[config.mk]
export PLATFORM = ihp-sg13g2
export DESIGN_NAME = booth_mul4
export DESIGN_NICKNAME = d
export VERILOG_FILES = /design/src/rtl/booth_pkg.sv /design/src/rtl/booth_addsub.sv /design/src/rtl/booth_mul4.sv
export SDC_FILE = /design/constraint.sdc
export NUM_CORES = 1
export LEC_CHECK = 0
export ABC_AREA = 1
export BUFFER_PORTS_ARGS = -buffer_cell sg13g2_buf_2
export CORE_UTILIZATION = 32
export DETAILED_ROUTE_END_ITERATION = 10
export MAX_ROUTING_LAYER = Metal4
export SLEW_MARGIN = 20
export SYNTH_ARGS = -nofsm -noshare
export SYNTH_HDL_FRONTEND = slang
export SYNTH_SLANG_ARGS = --single-unit
[constraint.sdc]
create_clock -name clk -period 1.8 [get_ports clk]
set_input_delay 0.18 -clock clk [delete_from_list [all_inputs] [get_ports clk]]
set_output_delay 0.18 -clock clk [all_outputs]
set_load 0.05 [all_outputs]
[src/rtl/booth_pkg.sv]
// Shared definitions for the radix-2 Booth multiplier: FSM states, recode pairs
// and the width helper for the iteration counter.
package booth_pkg;

    typedef enum logic [1:0] {
        S_IDLE = 2'd0,
        S_RUN  = 2'd1,
        S_DONE = 2'd2
    } state_t;

    // {Q[0], q_1} patterns that require an add or a subtract of M.
    localparam logic [1:0] BOOTH_ADD = 2'b01;
    localparam logic [1:0] BOOTH_SUB = 2'b10;

    // Bits needed to hold the value w (i.e. ceil(log2(w+1))).
    function automatic int count_width(input int w);
        int n;
        n = 0;
        for (int i = 0; i < 31; i++) begin
            if ((1 << i) < (w + 1)) begin
                n = i + 1;
            end
        end
        return n;
    endfunction

endpackage

[src/rtl/booth_addsub.sv]
// N-bit adder/subtractor: S = A + B when m=0, A - B when m=1 (B inverted, carry-in m).
module booth_addsub #(
    parameter int N = 5
) (
    input  logic [N-1:0] i_a,
    input  logic [N-1:0] i_b,
    input  logic         i_m,
    output logic [N-1:0] o_s,
    output logic         o_ca_out
);

    logic [N-1:0] w_b_x;

    genvar gi;
    generate
        for (gi = 0; gi < N; gi++) begin : g_bx
            assign w_b_x[gi] = i_b[gi] ^ i_m;
        end
    endgenerate

    assign {o_ca_out, o_s} = {1'b0, i_a} + {1'b0, w_b_x} + {{N{1'b0}}, i_m};

endmodule

[src/rtl/booth_mul4.sv]
// Sequential radix-2 Booth signed multiplier: WIDTH iterations through booth_addsub,
// start/busy/done handshake, product held until the next completion.
module booth_mul4
    import booth_pkg::*;
#(
    parameter int WIDTH = 4
) (
    input  logic                 clk,
    input  logic                 rst,
    input  logic                 start,
    input  logic [WIDTH-1:0]     mcand,
    input  logic [WIDTH-1:0]     mplier,
    output logic                 busy,
    output logic                 done,
    output logic [2*WIDTH-1:0]   product
);

    localparam int CW = count_width(WIDTH);

    state_t             r_state;
    state_t             w_state_next;
    logic [WIDTH:0]     r_ac;
    logic [WIDTH:0]     r_m;
    logic [WIDTH-1:0]   r_q;
    logic               r_q1;
    logic [CW-1:0]      r_count;
    logic [2*WIDTH-1:0] r_product;

    logic [1:0]         w_pair;
    logic               w_sub;
    logic [WIDTH:0]     w_sum;
    logic               w_ca_unused;
    logic [WIDTH:0]     w_ac_next;
    logic [WIDTH:0]     w_ac_sh;
    logic [WIDTH-1:0]   w_q_sh;
    logic               w_load;
    logic               w_last;

    assign w_pair = {r_q[0], r_q1};
    assign w_sub  = (w_pair == BOOTH_SUB);

    booth_addsub #(
        .N (WIDTH + 1)
    ) u_addsub (
        .i_a      (r_ac),
        .i_b      (r_m),
        .i_m      (w_sub),
        .o_s      (w_sum),
        .o_ca_out (w_ca_unused)
    );

    // 00/11 leave AC untouched; the carry-out is not needed since AC has a guard bit.
    assign w_ac_next = ((w_pair == BOOTH_ADD) || (w_pair == BOOTH_SUB)) ? w_sum : r_ac;
    assign w_ac_sh   = {w_ac_next[WIDTH], w_ac_next[WIDTH:1]};
    assign w_q_sh    = {w_ac_next[0], r_q[WIDTH-1:1]};

    assign w_load = start && ((r_state == S_IDLE) || (r_state == S_DONE));
    assign w_last = (r_state == S_RUN) && (r_count == CW'(1));

    always_comb begin
        w_state_next = r_state;
        busy         = 1'b0;
        done         = 1'b0;
        case (r_state)
            S_IDLE: begin
                if (start) begin
                    w_state_next = S_RUN;
                end
            end
            S_RUN: begin
                busy = 1'b1;
                if (w_last) begin
                    w_state_next = S_DONE;
                end
            end
            S_DONE: begin
                done         = 1'b1;
                w_state_next = start ? S_RUN : S_IDLE;
            end
            default: begin
                w_state_next = S_IDLE;
            end
        endcase
    end

    always_ff @(posedge clk) begin
        if (rst) begin
            r_state   <= S_IDLE;
            r_ac      <= '0;
            r_m       <= '0;
            r_q       <= '0;
            r_q1      <= 1'b0;
            r_count   <= '0;
            r_product <= '0;
        end else begin
            r_state <= w_state_next;
            if (w_load) begin
                r_ac    <= '0;
                r_q     <= mplier;
                r_q1    <= 1'b0;
                r_m     <= {mcand[WIDTH-1], mcand};
                r_count <= CW'(WIDTH);
            end else if (r_state == S_RUN) begin
                r_ac    <= w_ac_sh;
                r_q     <= w_q_sh;
                r_q1    <= r_q[0];
                r_count <= r_count - CW'(1);
            end
            if (w_last) begin
                r_product <= {w_ac_sh[WIDTH-1:0], w_q_sh};
            end
        end
    end

    assign product = r_product;

endmodule

* Yosys cells after proc, flatten, opt, wreduce, memory -nomap -nowiden
Index checks and enable logic that the tools add are counted.
** Word-level totals
- Flip-flop bits (word level) :: 26
- Output and inout bits :: 10
- Word-level logic and storage cells :: 42
** Cells by class
- $add $sub $neg :: 3
- Mux-type cells :: 11
- Bitwise operators :: 5
- Reduce and logical (&&, ||, !) cells :: 8
- Eq/ne operators :: 7
** Operators with widths (count)
- $mux 4 :: 2
- $mux 3 :: 2
- $pmux 2 s3 :: 1
- $add 5x1->5 :: 1
- $add 5x5->5 :: 1
- $mux 5 :: 1
- $xor 1x1->1 :: 5
- $eq 2x1->1 const B :: 2
- $eq 2x2->1 const B :: 2
- $mux 2 :: 2
- $ne 2x2->1 const B :: 2
- $eq 3x1->1 const B :: 1
- $mux 1 :: 3
- $sub 3x1->3 const B :: 1
- $logic_and 1x1->1 :: 2
- $logic_not 2->1 :: 1
- $logic_or 1x1->1 :: 2
- $reduce_and 2->1 :: 1
- $reduce_bool 2->1 :: 1
- $reduce_or 2->1 :: 1

* Longest topological paths before layout
- Depth in word-level cells :: 7
- Mapped depth :: 13
- Mapped depth without buffers :: 13

* Modules after synthesis
A second synthesis with hierarchy kept.
** Unflattened totals
- Cells, all modules :: 180
- Area total of the unflattened synthesis :: 2585.5 µm²
** By module, submodules not included
- booth_mul4 :: cells each 147, area each 2251.7 µm², seq. area each 1273.7 µm², times used 1
- booth_addsub :: cells each 33, area each 333.8 µm², seq. area each 0.0 µm², times used 1

* Worst setup path after synthesis
Ideal clock, no wire load.
- Kind :: register -> register
- From :: register r_q[0]
- To :: register r_ac[2]
- Arrival :: 0.911 ns
- Cell stages (with the launch flop) :: 11
- Data required time :: 1.681 ns
- Library setup time :: 0.119 ns
- Setup slack :: 0.770 ns
- Period minus slack after synthesis :: 1.030 ns
- Cells stage by stage :: dfrbpq_1 > nand2_2 > nand2_2 > nand2_2 > xnor2_1 > nor2b_2 > nor3_2 > nor2_2 > nor2b_2 > nor3_1 > nor2b_1
** Between the ends
- Cells in the longest elaborated chain, start to end :: 5
- Elaborated cells on any way between the ends :: 10
** RTL lines
- from (decl) :: line booth_mul4.sv:24 : logic [WIDTH-1:0] r_q;
- from (signal assigned) :: line booth_mul4.sv:99 : r_q <= mplier;
- from (signal assigned) :: line booth_mul4.sv:105 : r_q <= w_q_sh;
- $eq 2x2->1 :: line booth_mul4.sv:40, booth_mul4.sv:53
- $xor 1x1->1 :: line booth_addsub.sv:17 : assign w_b_x[gi] = i_b[gi] ^ i_m;
- $add 5x5->5 :: line booth_addsub.sv:21 : assign {o_ca_out, o_s} = {1'b0, i_a} + {1'b0, w_b_x} + {{N{1'b0}}, i_m};
- $add 5x1->5 :: line booth_addsub.sv:21
- $mux 5 (*) :: line booth_mul4.sv:53 : assign w_ac_next = ((w_pair == BOOTH_ADD) || (w_pair == BOOTH_SUB)) ? w_sum : r_ac;
- to (signal assigned) :: line booth_mul4.sv:104 : r_ac <= w_ac_sh;
- to (decl) :: line booth_mul4.sv:22 : logic [WIDTH:0] r_ac;
Mark *: on every way between the ends. The rest lies on a longest branch, timed or not.
A chain may end at the register's enable or synchronous reset.

* Final worst setup path
Same ends and word-level chain as after synthesis.

==> results <==
- The flow ran to the end, and the final reports show no timing, DRC or antenna violations.
- The endpoint of the most critical register-to-register path is r_ac[2]$_SDFFE_PP0P_.
- The total of endpoints with negative setup slack in the final report is 0.
- Of all nets on the critical path, the largest fanout is 6.
- Row generation in the floorplan step produced 22 rows.
- STA puts the critical path data required time at 1890 ps.
- The max-fanout violation count is 0.
- The final layout contains routed wiring with a total length of 4029 µm.
- The initial utilization of the core area, before any placement, comes to 0.3387.
- TritonCTS built the clock tree.
- The cell area that synthesis handed to floorplanning was 2460 µm².
- The maximum count of clock buffers along a single path is 2.
- The final number of max-transition violations is 0.
- The smallest clock period supported by the final layout is computed as 1188 ps.
- The placement-stage cell area is 2818 µm².
- For the pin with the worst max-slew slack, the measured transition is 210.2 ps.
- 21 I/O pins were placed.
- The share of total power in the clock network is 0.175.
- The well-tap cell count is 0.
- Of the cells placed in the final design, the portion with a size suffix greater than 1 is 0.1737.
- The number of hold violations in the final report is 0.
- The most instantiated flip-flop cell in the synthesis netlist is sg13g2_dfrbpq_1.
- The pin count of the biggest net entering global routing is 9.
- Setup repair after global routing left no endpoint under its margin.
- The utilization of the core after routing is 0.3994.
- The combined area of the multi-input logic cells is 999.7 µm².
- The floorplan step set the die height to 122.7 µm.
- In this run the most critical hold path is launched from rst.
- For this design the ratio of total power to cell area is 449.3 nW/µm².
- The internal power is 1.026 mW.
- The die width is 122.7 µm.
- The number of detailed-routing iterations run before antenna repair is 4.
- The average via count per standard cell is 5.108.
- Once layout is done, the placed cells without fillers occupy 2901 µm².
- The number of gates given a new drive strength after cts is 0.
- The standby leakage power is 281.1 nW.
- The class of the most critical setup path is flip-flop to flip-flop.
- The H-tree level count is 2.
- The placer congestion estimate is 0.5946.
- The number of cells on the worst reg-to-reg path is 10.
- The sequential fraction of the synthesis area is 0.5177.
- The worst-case vdd ir drop is 2412 µV.
- The top cell types in the final layout, fill and taps aside, are sg13g2_dfrbpq_1, sg13g2_tiehi, sg13g2_inv_1, sg13g2_a21oi_1, sg13g2_o21ai_1.
- For this block, the via count after detailed routing is 1088.
- The total overflow left after global routing is 0.
- For the worst setup path, the data arrival time is 1280 ps.
- The sequential cell area is 1274 µm².
- STA classifies the critical path endpoint as a flip-flop.
- The worst hold path was traced through 2 stages.
- The count of fill cells added during filler insertion is 471.
- The setup slack of the most critical reg-to-reg path is 610 ps.
- After synthesis, the netlist uses 24 different library cells.
- In this run, the number of DRC markers left after iteration 0 of detailed routing was 59.
- Input and output buffers added on the ports amount to 20.
- In this run, synthesis produced a sequential element count of 26.
- For this run, the total global-route usage over all layers was measured as 0.05416.
- The region available for standard cell placement spans 7265 µm².
- The area overhead of the layout relative to synthesis is 17.92%.
- The wire length per cell after detailed routing is 18.92 µm.
- The number of antenna violations at the first check in global routing is 0.
- Once the clock tree was built, the setup fixing pass inserted 0 buffers.
- In the final timing run, aggregate negative setup slack is 0 ps.
- Summing internal, switching and leakage power gives 1.303 mW.
- The remaining routing DRC violations is 0.
- The clock buffer count from CTS is 5.
- The final worst-path cycle share is 0.6599.
- The clock net in this run drives a total of 26 sinks.
- The max-cap violation count is 0.
- In this run the clock root is driven by a sg13g2_buf_4.
- The share of total power dissipated in sequential elements is 0.657.
- The classification of the worst-slack hold path is primary input to flip-flop.
- The first-pass GRT wire length is 6710 µm.
- The synthesized netlist cell count is 161.
- At the later pin of the worst-skew pair, clock insertion delay measures 200 ps.
- A synthesized cell averages 15.28 µm².
- Between clock sinks in the finished design, the worst skew comes to 5.482 ps.
- Once detail routing completed, the nets flagged for antenna violations numbered 0.
- The HPWL after detailed placement is 3305 µm.
- The worst hold endpoint is r_count[2]$_SDFFE_PP0P_.
- The combinational group share of total power is 0.167.
- The antenna diode instance count is 0.
- In this run, post-CTS hold repair placed 0 buffers.
- The final hold slack is 162.8 ps.
- The via count of the first global-routing pass was 1130.
- The switching power as a share of total power is 0.2124.
- The power dissipated by switching net loads is 0.2769 mW.
- For this run, the number of Yosys warnings is 1.
- The total number of nets in the final design is 224.
- The floorplan step defined a die boundary enclosing 15050 µm².
- Derived from the worst setup path, the maximum achievable clock frequency is 0.8419 GHz.
- Clock-pin slew was measured on the worst setup and hold paths at 50 ps.
- In this run the tightest slew margin relative to its limit is 0.9162.
- The worst register-to-register path begins at r_q[0]$_SDFFE_PP0P_.
- STA classifies the critical path startpoint as a flip-flop.
[kinds of logic (layout without fill, tap and decap cells)]
| family | Yosys count | count (layout) | synth area share |
|---|---|---|---|
| compound gates | 51 | 51 | 0.1976 |
| buf+inv | 29 | 56 | 0.07301 |
| xor+xnor | 7 | 7 | 0.04130 |
| flops | 26 | 26 | 0.5177 |
| other cells | 1 | 26 | 0.002950 |
| simple gates | 47 | 47 | 0.1674 |
[power groups by stage]
| stage | registers, mW | clock network, mW | logic [mW] |
|---|---|---|---|
| 6_report | 0.857 | 0.228 | 0.218 |
| 5_1_grt | 0.859 | 0.260 | 0.246 |
| 4_1_cts | 0.857 | 0.237 | 0.221 |
| 3_5_place_dp | 0.868 | 0 | 0.219 |
| 3_3_place_gp | 0.868 | 0 | 0.216 |
| 2_1_floorplan | 0.873 | 0 | 0.161 |
[how the worst max path moves through the flow]
stage | start | endpoint | slack (ps) | depth (start not counted)
floorplan | r_q[0]$_SDFFE_PP0P_ | r_ac[2]$_SDFFE_PP0P_ | 770 | 10
global placement | start | r_ac[2]$_SDFFE_PP0P_ | 620 | 7
detailed placement | start | r_ac[2]$_SDFFE_PP0P_ | 610 | 7
CTS | r_q[0]$_SDFFE_PP0P_ | r_ac[2]$_SDFFE_PP0P_ | 590 | 10
global route | r_q[0]$_SDFFE_PP0P_ | r_ac[2]$_SDFFE_PP0P_ | 480 | 10
finish | r_q[0]$_SDFFE_PP0P_ | r_ac[2]$_SDFFE_PP0P_ | 610 | 10
[registers in the layout (all words and copies together) (netlist names)]
| name | cells |
|---|---|
| product | 8 |
| r_ac | 4 |
| r_m | 4 |
| r_q | 4 |
| r_count | 3 |
| r_state | 2 |
| r_q1 | 1 |
[worst max-delay path, cell delays in order, from the launching register on]
cell and delay [ps]:
sg13g2_dfrbpq_1 270, sg13g2_nand2_2 120, sg13g2_nand2_2 50, sg13g2_nand2_2 60
sg13g2_xnor2_1 120, sg13g2_nor2b_2 160, sg13g2_nor3_2 50, sg13g2_nor2_2 70
sg13g2_nor2b_2 40, sg13g2_nor3_1 100, sg13g2_nor2b_1 50
[Yosys cell counts, types with 2 or more instances]
master,number,share of area
sg13g2_a21oi_1,24,0.088
sg13g2_a221oi_1,3,0.018
sg13g2_buf_1,3,0.0088
sg13g2_buf_2,3,0.011
sg13g2_dfrbpq_1,26,0.52
sg13g2_inv_1,22,0.049
sg13g2_nand2_1,7,0.021
sg13g2_nand2_2,4,0.018
sg13g2_nand3_1,2,0.0074
sg13g2_nor2_1,18,0.053
sg13g2_nor2b_1,4,0.015
sg13g2_nor2b_2,4,0.021
sg13g2_nor3_1,4,0.015
sg13g2_o21ai_1,22,0.081
sg13g2_xnor2_1,6,0.035
[routing by layer]
| layer | global-route usage | up-vias | routed length (µm) |
|---|---|---|---|
| Metal2 | 0.09613 | 456 | 2295 |
| Metal4 | 0 | 0 | 1 |
| Metal3 | 0.06334 | 2 | 1732 |
| Metal1 | - | 630 | - |
| Metal5 | - | - | 0 |
[cell type report]
class,count,area share
Sequential cell,26,0.4390
Tie cell,26,0.06504
Multi-Input combinational cell,105,0.3446
Clock buffer,5,0.02502
Clock inverter,2,0.003752
Inverter,23,0.04503
Timing Repair Buffer,26,0.07755
[metrics by stage]
step                worst slack [ps]  std cells
floorplan                      769.7        186
global placement               617.0        206
global route                   477.5        213
CTS                            592.0        213
finish                         612.2        213
detailed placement             614.2        206
Power figures use the tool's default switching activity.
